[src/rtl/instr_fetch.sv]
// instr_fetch: instruction fetch unit sitting between the synchronous
// instruction memory and the decoder. Owns the program counter, issues
// one-word reads, and buffers returned words (with their addresses) in a
// small prefetch FIFO so the decoder can consume one instruction per cycle.
// A redirect reloads the PC and discards everything fetched or in flight.
module instr_fetch #(
    parameter int ADDR_W = 6,
    parameter int DEPTH  = 4
) (
    input  logic              clk,
    input  logic              reset,
    input  logic              fetch_en,
    input  logic              redirect,
    input  logic [ADDR_W-1:0] redirect_pc,
    output logic              mem_rd_en,
    output logic [ADDR_W-1:0] mem_addr,
    input  logic [31:0]       mem_rdata,
    output logic [31:0]       instr,
    output logic [ADDR_W-1:0] instr_pc,
    output logic              instr_valid,
    input  logic              next_instr
);

    localparam int PTR_W = (DEPTH > 1) ? $clog2(DEPTH) : 1;
    localparam int CNT_W = $clog2(DEPTH + 1);
    localparam int OCC_W = CNT_W + 1;
    localparam logic [CNT_W-1:0] FULL_COUNT = CNT_W'(DEPTH);
    localparam logic [OCC_W-1:0] OCC_LIMIT  = OCC_W'(DEPTH);

    logic [ADDR_W-1:0] pc;
    logic [31:0]       fifo_data [DEPTH];
    logic [ADDR_W-1:0] fifo_pc   [DEPTH];
    logic [PTR_W-1:0]  rd_ptr;
    logic [PTR_W-1:0]  wr_ptr;
    logic [CNT_W-1:0]  count;
    logic              inflight;
    logic [ADDR_W-1:0] inflight_addr;
    logic              kill;

    logic              push;
    logic              pop;
    logic              issue;
    logic [OCC_W-1:0]  occupancy;

    // Decide this cycle's push, pop and whether a new read is safe to issue.
    // The occupancy sum is deliberately conservative so a returning word
    // always has a free slot; a pop implies count >= 1, so no underflow.
    always_comb begin
        push      = inflight && !kill && !redirect;
        pop       = (count != '0) && next_instr && !redirect;
        occupancy = OCC_W'(count) + OCC_W'(inflight) + OCC_W'(push) - OCC_W'(pop);
        issue     = fetch_en && !redirect && !reset && (occupancy < OCC_LIMIT);
    end

    // Drive the memory request and present the FIFO head to the decoder.
    always_comb begin
        mem_rd_en   = issue;
        mem_addr    = pc;
        instr_valid = (count != '0);
        instr       = fifo_data[rd_ptr];
        instr_pc    = fifo_pc[rd_ptr];
    end

    // PC, in-flight tracking, kill flag, FIFO pointers and occupancy count.
    always_ff @(posedge clk) begin
        if (reset) begin
            pc            <= '0;
            inflight      <= 1'b0;
            inflight_addr <= '0;
            kill          <= 1'b0;
            count         <= '0;
            rd_ptr        <= '0;
            wr_ptr        <= '0;
        end else begin
            kill     <= redirect;
            inflight <= issue;
            if (issue) begin
                inflight_addr <= pc;
            end
            if (redirect) begin
                pc     <= redirect_pc;
                count  <= '0;
                rd_ptr <= '0;
                wr_ptr <= '0;
            end else begin
                if (issue) begin
                    pc <= pc + ADDR_W'(1);
                end
                if (push) begin
                    wr_ptr <= wr_ptr + PTR_W'(1);
                end
                if (pop) begin
                    rd_ptr <= rd_ptr + PTR_W'(1);
                end
                count <= count + CNT_W'(push) - CNT_W'(pop);
            end
        end
    end

    // FIFO storage: returned word and its address land at the write pointer.
    always_ff @(posedge clk) begin
        if (reset) begin
            for (int i = 0; i < DEPTH; i++) begin
                fifo_data[i] <= '0;
                fifo_pc[i]   <= '0;
            end
        end else if (push) begin
            fifo_data[wr_ptr] <= mem_rdata;
            fifo_pc[wr_ptr]   <= inflight_addr;
        end
    end

    // The issue rule must make overflow impossible; flag it if it ever happens.
    always_ff @(posedge clk) begin
        if (!reset) begin
            assert (count <= FULL_COUNT);
        end
    end

endmodule

[config.mk]
export PLATFORM = asap7
export DESIGN_NAME = instr_fetch
export DESIGN_NICKNAME = d
export VERILOG_FILES = /design/src/rtl/instr_fetch.sv
export SDC_FILE = /design/constraint.sdc
export NUM_CORES = 1
export LEC_CHECK = 0
export BUFFER_PORTS_ARGS = -buffer_cell BUFx3_ASAP7_75t_R
export CELL_PAD_IN_SITES_DETAIL_PLACEMENT = 1
export CELL_PAD_IN_SITES_GLOBAL_PLACEMENT = 1
export CORE_AREA = 1 1 16.9 17.1
export CORNER = BC
export CTS_CLUSTER_DIAMETER = 10
export DETAILED_ROUTE_END_ITERATION = 8
export DIE_AREA = 0 0 17.9 18.1
export GPL_TIMING_DRIVEN = 1
export PLACE_DENSITY_LB_ADDON = 0.05
export SYNTH_ARGS = -nofsm -noshare
export SYNTH_HDL_FRONTEND = slang
export SYNTH_SLANG_ARGS = --single-unit
[constraint.sdc]
# times in ps, capacitances in fF
create_clock -name clk -period 250 [get_ports clk]
set_input_delay 0 -clock clk [delete_from_list [all_inputs] [get_ports clk]]
set_output_delay 0 -clock clk [all_outputs]
set_load 5 [all_outputs]
; After elaboration in Yosys (flattened, before gate mapping)
; Memory sizes are Yosys's and may differ from the RTL's. A register that Yosys moved wholly into a read port is not among the register bits.
; Cells that the tools add are included.
[classes]
addsub = 8
magnitude_cmp = 1
n_mux = 17
reduce_logical = 15
[op_table]
columns = op, n
row1 = $mux W32, 1
row2 = $reduce_or A32 Y1, 1
row3 = $mux W6, 3
row4 = $mux W2, 6
row5 = $logic_and A1 B1 Y1, 7
row6 = $mux W1, 7
row7 = $add A6 B1 Y6 const B, 1
row8 = $reduce_or A6 Y1, 1
row9 = $add A2 B1 Y2 const B, 2
row10 = $add A3 B1 Y4, 1
row11 = $add A4 B1 Y4, 1
row12 = $lt A4 B3 Y1 const B, 1
row13 = $sub A4 B1 Y4, 1
row14 = $add A3 B1 Y3, 1
row15 = $logic_not A1 Y1, 3
row16 = $reduce_bool A3 Y1, 1
row17 = $sub A3 B1 Y3, 1
row18 = $reduce_bool A2 Y1, 1
row19 = $reduce_or A2 Y1, 1
[word_totals]
reg_bits = 21
ram_bits = 152
inputBits = 43
output_inout_bits = 46
word_cells = 50
n_memories = 2
[memory_table]
columns = name, depth, word_bits, rd, rd_ports_with_merged_regs, write_ports, line_no
row1 = fifo_data, 4, 32, 1, 1, 4, 31  ; logic [31:0] fifo_data [DEPTH];
row2 = fifo_pc, 4, 6, 1, 1, 4, 32  ; logic [ADDR_W-1:0] fifo_pc [DEPTH];

; Logic depth before layout (Yosys ltp)
; Gate-level depths: netlist of the first run.
[logic_depth]
ltp_word = 9
mapped_depth = 9
depth_no_buf = 8

; Worst setup path after synthesis of the first run
; Ideal clock, no wire load.
[synth_timing]
kind = register to register
startpoint = register count[1]
endpoint = register count[2]
setup_time_ps = 15.0
arrival_ps = 215.2
required_time_ps = 235.0
path_slack_ps = 19.8
stages_incl_launch_ff = 10
path_buffers = 1
period_less_slack_ps = 230.2
cell_sequence = DFFHQNx1 > BUFx6f > NAND3x1 > NAND3x1 > OR2x2 > AO21x1 > FAx1 > XNOR2x2 > XNOR2x2 > AND2x2
[synth_via]
elab_chain_len = 4
elab_cells_between_ends = 5
classes_between = add/sub: 2 / reduce/logical: 3
[synth_rtl]
columns = item, line_no
row1 = from (decl), 35  ; logic [CNT_W-1:0] count;
row2 = from (signal assigned), 95  ; count <= count + CNT_W'(push) - CNT_W'(pop);
row3 = $reduce_bool A3 Y1, n/a
row4 = net instr_valid, 20  ; output logic instr_valid,
row5 = $logic_and A1 B1 Y1 (2 in a row), 50  ; pop = (count != '0) && next_instr && !redirect;
row6 = $sub A3 B1 Y3, 95
; The timed path passes the listed nets, and every way through them passes these cells.
; A chain may end at the register's enable or synchronous reset.

==> out/summary.txt, run 1 <==
number of diodes: 0
Leakage: 0.104 uW
Buf/Inv on CP: 3
fin crit period: 243 ps
Clock Skew: 4.00 ps
RSZ-0062 raised after global routing: yes
Max H-tree Level: 4
post-detail-place hpwl: 1620 um
GP Congestion: 0.524
synth top area cells: DFFHQNx1 (44%), AO21x1 (8.4%), OAI21x1 (8.4%), OA21x2 (5.8%), OA211x2 (4.3%)
Reg clk slew, reported paths: 15 ps
Setup CP Type: reg2out
area of the multi-input gates: 55.4 um2
Avg Synthesized Cell Area: 0.132 um2
Cells on Worst Hold Path: 6
Yosys reg bits: 175
post-route ant nets: 0
P per Cell Area: 15300 nW/um2
Detail Route M4 WL: 170 um
slowest CP cell: DFFHQNx3
initial core utilization: 0.465
Num CTS Buffers: 17
M3 Wirelength: 1540 um
fin util: 0.590
Hold Path Class: in2reg
Setup-failing EPs final: 0
GRT overflow: 0
Core Region: 252 um2
Cell Rows: 59
Netlist cell types: 35
highest clock rate: 4120 MHz
delay-heaviest family, CP: buffers and inverters
Ys Warns: 1
Routed WL: 2900 um
Seq/Total Area, Yosys: 0.435
worst r2r path cells: 8
largest net degree at the start of global routing: 79
detailed-route vias per instance: 7.11
non-filler cells in the finished layout: 1295
crit-path cells: BUFx6f > BUFx12f > NAND2x1 > OA211x2 > AO21x1 > BUFx3
share of cells above drive strength 1: 0.433
most area-hungry cell type in the Yosys netlist: DFFHQNx1
register area: 51.1 um2
port buffer count: 88
Ports: 89
DRT M2 WL: 1130 um
number of instances in the placed design: 1036
Total GRT Usage: 0.107
kind of launch point of the worst setup path: register
count leader, synth: DFFHQNx1
1st-iter DRT viols: 154
DRC viols: 0
TritonRoute pass-1 iters: 3
Worst EP arrival: 243 ps
VDD IR max: 7.05 mV
Hold Vio Cnt, Final: 0
synth cell count leaders: DFFHQNx1 (175), AO21x1 (112), INVx1 (93), OAI21x1 (84), OA21x2 (67)
Top FF cell, synth: DFFHQNx1
vias in the first global route: 9235
CP Depth: 6
first-pass GRT wire length: 4510 um
setup_tns: 0 ps
Worst Path Required: 250 ps
cell count after synthesis: 891
via count: 9209
die area: 324 um2
CTS tree: built
max_cap viols: 0
post-DR wirelength/cell: 2.24 um
post-synth top area share: 0.435
Mapped Nets: 935
final net count: 1209
Max Slew Vio Count: 0
final period utilization: 0.970
max_slew headroom: 0.668
Sink Count: 175
Die Span X: 17.9 um
fillers: 1835
Syn-to-layout area delta: 26.9%
synthesized area: 117 um2
CP max FO: 32
Worst Max-Slew Pin Slew: 106 ps
Die Ht: 18.1 um
slowest cell delay on critical path: 50 ps
CP Capture Type: output pin
worst skew pair latency: 63 ps
Root Driver: BUFx4
clock tree buffer depth: 2
Async S/R FF share, synth: 0
status: completed
==> cells in the final DEF (no fill, tap or decap), types with 10 or more instances in the layout <==
cell / netlist / final
OR3x1: 21 / 21
OA211x2: 43 / 43
AO22x1: 32 / 32
AO21x1: 112 / 112
NOR2x1: 41 / 41
AND3x1: 41 / 41
OA21x2: 67 / 67
BUFx10: 0 / 16
BUFx6f: 4 / 10
BUFx3: 13 / 100
INVx1: 93 / 92
DFFHQNx1: 175 / 174
BUFx2: 65 / 223
OAI21x1: 84 / 84
NAND2x1: 47 / 43
==> stage by stage <==
step / setup WS [ps] / total power [uW] / instance area, um2 / hold slack [ps]
2_1_floorplan: 19.8 / 1190 / 117 / 2.34
3_3_place_gp: 25.4 / 1230 / 124 / 13.6
3_5_place_dp: 20.4 / 1230 / 124 / 13.9
4_1_cts: -2.05 / 2280 / 147 / -17.7
5_1_grt: -0.585 / 2320 / 149 / 0.407
6_report: 7.43 / 2280 / 149 / 1.08
==> final timing paths <==
path	from	endpoint	slack, ps
hold reg to reg	fifo_pc[3][2]	fifo_pc[3][2]	36
hold / removal	mem_rdata[0]	fifo_data[0][0]	1
setup reg to reg	count[0]	count[2]	23
setup / recovery	register	instr[18]	7
==> state kept, by name (all words and copies together) (netlist names), named ones only <==
| signal | flops |
|---|---|
| inflight_addr | 6 |
| inflight | 1 |
| rd_ptr | 2 |
| fifo_data | 128 |
| count | 3 |
| mem_addr | 6 |
| wr_ptr | 2 |
| fifo_pc | 24 |
| kill | 1 |
==> where the power goes <==
part / internal (uW) / total (uW) / leakage, uW / switching (uW)
combinational: 96.8 / 186 / 0.0698 / 88.9
clock: 569 / 1020 / 0.00541 / 447
sequential: 1070 / 1080 / 0.0289 / 10.6
==> layer usage <==
layer  vias to the layer above  global-route usage  share of wire
M3                         390               0.240           0.53
M4                          64              0.0219          0.059
M2                        5166               0.232           0.39
M5                           0              0.0205          0.019
M7                           -                   0              0
M6                           0                   0              0
M1                        3589                   -              -
==> what timing repair did <==
| action | 4_1_cts | 5_1_grt |
|---|---|---|
| endpoints found under the setup margin | 18 | 32 |
| hold buffers | 215 | 8 |
| hold endpoints to repair | 164 | 5 |
| pin swaps | 9 | 11 |
| gates resized for setup | 1 | 13 |
| setup buffers | 0 | 3 |
| gates cloned | 0 | 2 |
==> layout make-up <==
class | count | area share
repair buffers | 338 | 0.189
inverters | 96 | 0.0289
clock inverters | 10 | 0.0112
flip-flops and latches | 175 | 0.343
clock buffers | 21 | 0.0317
multi-input cells | 537 | 0.373
well taps | 118 | 0.0231
==> cell families (layout without fill, tap and decap cells) <==
| group | Yosys count | in the layout | share of synthesized area |
|---|---|---|---|
| AOI/OAI and AO/OA | 356 | 356 | 0.327 |
| buffers and inverters | 179 | 465 | 0.0939 |
| DFF | 175 | 175 | 0.435 |
| and+or+nand+nor | 175 | 175 | 0.135 |
| xor gates and xnor gates | 5 | 5 | 0.00684 |
| adders and majority gates | 1 | 1 | 0.00174 |
==> tightest hold or removal path: stages <==
cell and delay [ps]:
BUFx2 10, BUFx2 12, BUFx2 12, BUFx3 11, BUFx2 14, AO21x1 15
Power figures use the tool's default switching activity.
==> run 2: changes to the inputs <==
CORE_AREA = 1 1 16.6 16.8   (was 1 1 16.9 17.1)
CTS_BUF_LIST = BUFx2_ASAP7_75t_R   (was unset)
DIE_AREA = 0 0 17.6 17.8   (was 0 0 17.9 18.1)
REMOVE_ABC_BUFFERS = 1   (was unset)
==> out/summary.txt, run 2 (same netlist as run 1, synthesis figures left out) <==
status: finished, violations left (was completed)
failing checks: negative setup slack
delay-heaviest family, CP: flip-flops (was buffers and inverters)
commonest non-fill, non-tap cell in the layout: BUFx2 (unchanged)
Leakage: 0.101 uW (was 0.104 uW)
Largest Register: fifo_data (unchanged)
GP Congestion: 0.543 (was 0.524)
TritonRoute pass-1 iters: 4 (was 3)
slowest CP cell: DFFHQNx3 (unchanged)
most frequent cells in the layout: BUFx2 (259), DFFHQNx1 (172), AO21x1 (112) (was BUFx2 (223), DFFHQNx1 (174), AO21x1 (112))
via count: 9330 (was 9209)
biggest regs: fifo_data x128, fifo_pc x24 (unchanged)
Total GRT Usage: 0.110 (was 0.107)
Die Ht: 17.8 um (was 18.1 um)
M3 Wirelength: 1600 um (was 1540 um)
first-pass GRT wire length: 4510 um (about the same)
post-detail-place hpwl: 1660 um (was 1620 um)
Sink Count: 175 (unchanged)
clock tree buffer depth: 2 (unchanged)
Buf/Inv on CP: 2 (was 3)
Pwr Total: 1800 uW (was 2280 uW)
CP Capture Type: output pin (unchanged)
RSZ-0062 raised after global routing: yes (unchanged)
Ports: 89 (unchanged)
non-filler cells in the finished layout: 1318 (was 1295)
Max Slew Vio Count: 0 (unchanged)
final instance area: 146 um2 (was 149 um2)
Routed WL: 2920 um (was 2900 um)
Cell Rows: 58 (was 59)
initial core utilization: 0.481 (was 0.465)
Final WS setup: -0.233 ps (was 7.43 ps)
share of cells above drive strength 1: 0.444 (was 0.433)
largest net degree at the start of global routing: 86 (was 79)
post-route ant nets: 0 (unchanged)
max_slew headroom: 0.425 (was 0.668)
Max H-tree Level: 4 (unchanged)
register area: 51.1 um2 (about the same)
crit-path cells: BUFx10 > OA211x2 > AO21x1 > BUFx3 (was BUFx6f > BUFx12f > NAND2x1 > OA211x2 > AO21x1 > BUFx3)
number of instances in the placed design: 1036 (unchanged)
1st-iter DRT viols: 194 (was 154)
die area: 313 um2 (was 324 um2)
fillers: 1828 (was 1835)
Clock Skew: 7.39 ps (was 4.00 ps)
P per Cell Area: 12300 nW/um2 (was 15300 nW/um2)
Syn-to-layout area delta: 24.8% (was 26.9%)
number of diodes: 0 (unchanged)
max_cap viols: 0 (unchanged)
Hold Vio Cnt, Final: 0 (unchanged)
CP max FO: 44 (was 32)
Hold Slack: 4.12 ps (was 1.08 ps)
final period utilization: 1.00 (was 0.970)
Worst Max-Slew Pin Slew: 184 ps (was 106 ps)
Root Driver: BUFx2 (was BUFx4)
port buffer count: 88 (unchanged)
Worst Path Required: 250 ps (about the same)
highest clock rate: 4000 MHz (was 4120 MHz)
VDD IR max: 5.03 mV (was 7.05 mV)
final net count: 1234 (was 1209)
DP Area: 125 um2 (was 124 um2)
post-DR wirelength/cell: 2.22 um (was 2.24 um)
Reg clk slew, reported paths: 38 ps (was 15 ps)
GRT overflow: 0 (unchanged)
max reg flops: 128 (unchanged)
DRT M2 WL: 1080 um (was 1130 um)
Setup-failing EPs final: 1 (was 0)
reg2reg setup slack: 14 ps (was 23 ps)
Core Region: 244 um2 (was 252 um2)
Die Span X: 17.6 um (was 17.9 um)
detailed-route vias per instance: 7.08 (was 7.11)
Setup CP Type: reg2out (unchanged)
Hold Path Class: in2reg (unchanged)
worst skew pair latency: 66 ps (was 63 ps)
Worst EP arrival: 250 ps (was 243 ps)
Detail Route M4 WL: 180 um (was 170 um)
slowest cell delay on critical path: 69 ps (was 50 ps)
kind of launch point of the worst setup path: register (unchanged)
DRC viols: 0 (unchanged)
Num CTS Buffers: 17 (unchanged)
area of the multi-input gates: 55.2 um2 (was 55.4 um2)
CTS tree: built (unchanged)
vias in the first global route: 9299 (was 9235)
fin crit period: 250 ps (was 243 ps)
run 2: where the power goes:
part / internal (uW) / switching, uW
clock network: 135 / 404
logic: 102 / 90.6
registers: 1060 / 10.8
run 2: final cells by class:
type	count	area share
Clock buffer	18	0.00897
Clock inverter	13	0.00917
Inverter	96	0.0294
Multi-Input combinational cell	537	0.378
Sequential cell	175	0.349
Tap cell	116	0.0231
Timing Repair Buffer	363	0.202
run 2: final timing paths:
kind / from / cells past startpoint / endpoint
min: redirect_pc[2] / 7 / mem_addr[2]
max: register / 4 / instr[26]
min reg2reg: fifo_pc[3][3] / 1 / fifo_pc[3][3]
max reg2reg: count[1] / 9 / count[2]
run 2: layer usage:
metal	part of all wire	track usage	vias up
M2	0.37	0.243	5221
M7	0	0	-
M3	0.55	0.245	398
M5	0.020	0.0224	0
M4	0.062	0.0226	73
M1	-	-	3638
M6	0	0	0
run 2: worst min-delay path, cell delays in order:
cell,delay [ps]
BUFx2,11
BUFx2,12
BUFx2,12
BUFx3,11
BUFx2,12
AO32x1,13
BUFx2,13
run 2: stage by stage:
| step | setup WS [ps] | setup TNS, ps | util |
|---|---|---|---|
| after global placement | 19.5 | 0 | 0.512 |
| after global routing | -6.17 | -61.5 | 0.601 |
| after detailed placement | 13.9 | 0 | 0.512 |
| after floorplan | -222 | -15148 | - |
| after CTS | 2.00 | 0 | 0.588 |
| final | -0.233 | -0.233 | 0.601 |
run 2: timing repair:
item / 4_1_cts / 5_1_grt
setup buffers: 1 / 8
endpoints found under the hold margin: 160 / 23
gates resized for setup: 3 / 4
pin swaps: 0 / 1
endpoints found under the setup margin: 21 / 30
gates cloned: 0 / 1
hold buffers: 215 / 26
==> run 3: changes to the inputs <==
CELL_PAD_IN_SITES_DETAIL_PLACEMENT = 0   (was 1)
==> out/summary.txt, run 3 (same netlist as run 1, synthesis figures left out) <==
TritonRoute pass-1 iters: 4 (unchanged)
Total GRT Usage: 0.100 (was 0.110)
P_int: 1290 uW (was 1300 uW)
Die Ht: 17.8 um (unchanged)
GR peak layer: M2 (was M3)
die area: 313 um2 (unchanged)
number of diodes: 0 (unchanged)
Final WS setup: 0.339 ps (was -0.233 ps)
Comb power frac: 0.106 (was 0.107)
CP endpoint: instr[3] (was instr[26])
Cell Rows: 58 (unchanged)
status: completed (was finished, violations left)
reg2reg start: kill (was count[1])
Reg clk slew, reported paths: 33 ps (was 38 ps)
post-detail-place hpwl: 1530 um (was 1660 um)
Sink Count: 175 (unchanged)
max reg flops: 128 (unchanged)
DP Area: 125 um2 (unchanged)
Switch Pwr: 476 uW (was 506 uW)
number of instances in the placed design: 1036 (unchanged)
P per Cell Area: 12200 nW/um2 (was 12300 nW/um2)
initial core utilization: 0.481 (unchanged)
non-filler cells in the finished layout: 1310 (was 1318)
Place WS: 14.8 ps (was 13.9 ps)
largest net degree at the start of global routing: 86 (unchanged)
max_cap viols: 0 (unchanged)
fillers: 1306 (was 1828)
GP Congestion: 0.543 (unchanged)
detailed-route vias per instance: 6.94 (was 7.08)
share of cells above drive strength 1: 0.440 (was 0.444)
DRC viols: 0 (unchanged)
setup_tns: 0 ps (was -0.233 ps)
Die Span X: 17.6 um (unchanged)
Pwr Total: 1760 uW (was 1800 uW)
Num CTS Buffers: 17 (unchanged)
Root Driver: BUFx2 (unchanged)
Max H-tree Level: 4 (unchanged)
Core Region: 244 um2 (unchanged)
Max Slew Vio Count: 0 (unchanged)
Routed WL: 2590 um (was 2920 um)
final net count: 1227 (was 1234)
post-route ant nets: 0 (unchanged)
Syn-to-layout area delta: 23.6% (was 24.8%)
max_slew headroom: 0.575 (was 0.425)
Clock Skew: 5.33 ps (was 7.39 ps)
kind of launch point of the worst setup path: register (unchanged)
M3 Track Usage GR: 0.208 (was 0.245)
fin crit period: 250 ps (about the same)
biggest regs: fifo_data x128, fifo_pc x24 (unchanged)
final instance area: 145 um2 (was 146 um2)
most frequent cells in the layout: BUFx2 (255), DFFHQNx1 (172), AO21x1 (112) (was BUFx2 (259), DFFHQNx1 (172), AO21x1 (112))
Ports: 89 (unchanged)
worst flop-to-flop path endpoint: fifo_data[2][5] (was count[2])
GRT overflow: 0 (unchanged)
worst r2r path cells: 7 (was 9)
CTS tree: built (unchanged)
Cells on Worst Hold Path: 6 (was 7)
vias in the first global route: 8838 (was 9299)
M2 usage: 0.233 (was 0.243)
Net Sw Frac: 0.270 (was 0.280)
clock tree buffer depth: 2 (unchanged)
Worst EP arrival: 250 ps (about the same)
first-pass GRT wire length: 4140 um (was 4510 um)
1st-iter DRT viols: 176 (was 194)
via count: 9097 (was 9330)
Hold Path Class: in2reg (unchanged)
Worst Max-Slew Pin Slew: 136 ps (was 184 ps)
VDD IR max: 4.44 mV (was 5.03 mV)
port buffer count: 88 (unchanged)
Worst Path Required: 250 ps (about the same)
post-DR wirelength/cell: 1.98 um (was 2.22 um)
highest clock rate: 4010 MHz (was 4000 MHz)
CP Capture Type: output pin (unchanged)
commonest non-fill, non-tap cell in the layout: BUFx2 (unchanged)
M4 GRT Util: 0.0215 (was 0.0226)
reg2reg setup slack: 15 ps (was 14 ps)
final period utilization: 0.999 (was 1.00)
CP max FO: 44 (unchanged)
Clk pwr share: 0.286 (was 0.299)
Largest Register: fifo_data (unchanged)
Setup CP Type: reg2out (unchanged)
RSZ-0062 raised after global routing: no (was yes)
Leakage: 0.0992 uW (was 0.101 uW)
Sequential Power Share: 0.608 (was 0.594)
worst skew pair latency: 61 ps (was 66 ps)
Setup-failing EPs final: 0 (was 1)
Hold Vio Cnt, Final: 0 (unchanged)
run 3: cell count changes in the layout (fill, tap and decap cells not counted), sizes merged:
cell / before / now
CKINVDC: 1 / 0
BUF: 381 / 374
run 3: final cells by class:
class | instances | area (um2) | share of cell area
Multi-Input combinational cell | 537 | 55.2 | 0.381
Sequential cell | 175 | 51.1 | 0.353
Timing Repair Buffer | 356 | 28.7 | 0.198
Inverter | 96 | 4.30 | 0.0297
Tap cell | 116 | 3.38 | 0.0233
Clock buffer | 18 | 1.31 | 0.00906
Clock inverter | 12 | 0.919 | 0.00634
run 3: power by group through the flow:
| stage | Combinational [uW] | Clock (uW) | Sequential (uW) |
|---|---|---|---|
| 2_1_floorplan | 53.0 | 0 | 1110 |
| 3_3_place_gp | 116 | 0 | 1110 |
| 3_5_place_dp | 117 | 0 | 1110 |
| 4_1_cts | 179 | 509 | 1070 |
| 5_1_grt | 195 | 540 | 1070 |
| 6_report | 187 | 503 | 1070 |
run 3: metrics by stage:
step | hold WS (ps) | util
floorplan | -5.27 | -
global placement | 13.7 | 0.512
detailed placement | 13.8 | 0.512
global route | 0.508 | 0.595
finish | 5.89 | 0.595
CTS | -40.5 | 0.585
run 3: repair_timing:
item,in CTS,in global routing
setup endpoints to repair,14,35
setup buffers,0,7
pin swaps,0,1
hold buffers,214,23
hold endpoints to repair,160,20
gates resized for setup,3,2
run 3: critical path: stages, from the launching register on:
cell and delay [ps]:
DFFHQNx3 66, BUFx6f 29, OA211x2 38, AO21x1 18, BUFx3 18
run 3: worst min path at each step:
stage / start / end / slack [ps]
2_1_floorplan: reset / mem_addr[0] / -5
3_3_place_gp: redirect_pc[1] / mem_addr[1] / 14
3_5_place_dp: redirect_pc[4] / mem_addr[4] / 14
4_1_cts: redirect / kill / -40
5_1_grt: redirect_pc[1] / mem_addr[1] / 0.5
6_report: next_instr / inflight / 6
run 3: layer usage:
| metal | routed length (um) | vias up | share of wire |
|---|---|---|---|
| M5 | 63 | 0 | 0.024 |
| M4 | 195 | 67 | 0.075 |
| M1 | - | 3623 | - |
| M3 | 1320 | 414 | 0.51 |
| M2 | 1010 | 4993 | 0.39 |
| M7 | 0 | - | 0 |
| M6 | 0 | 0 | 0 |
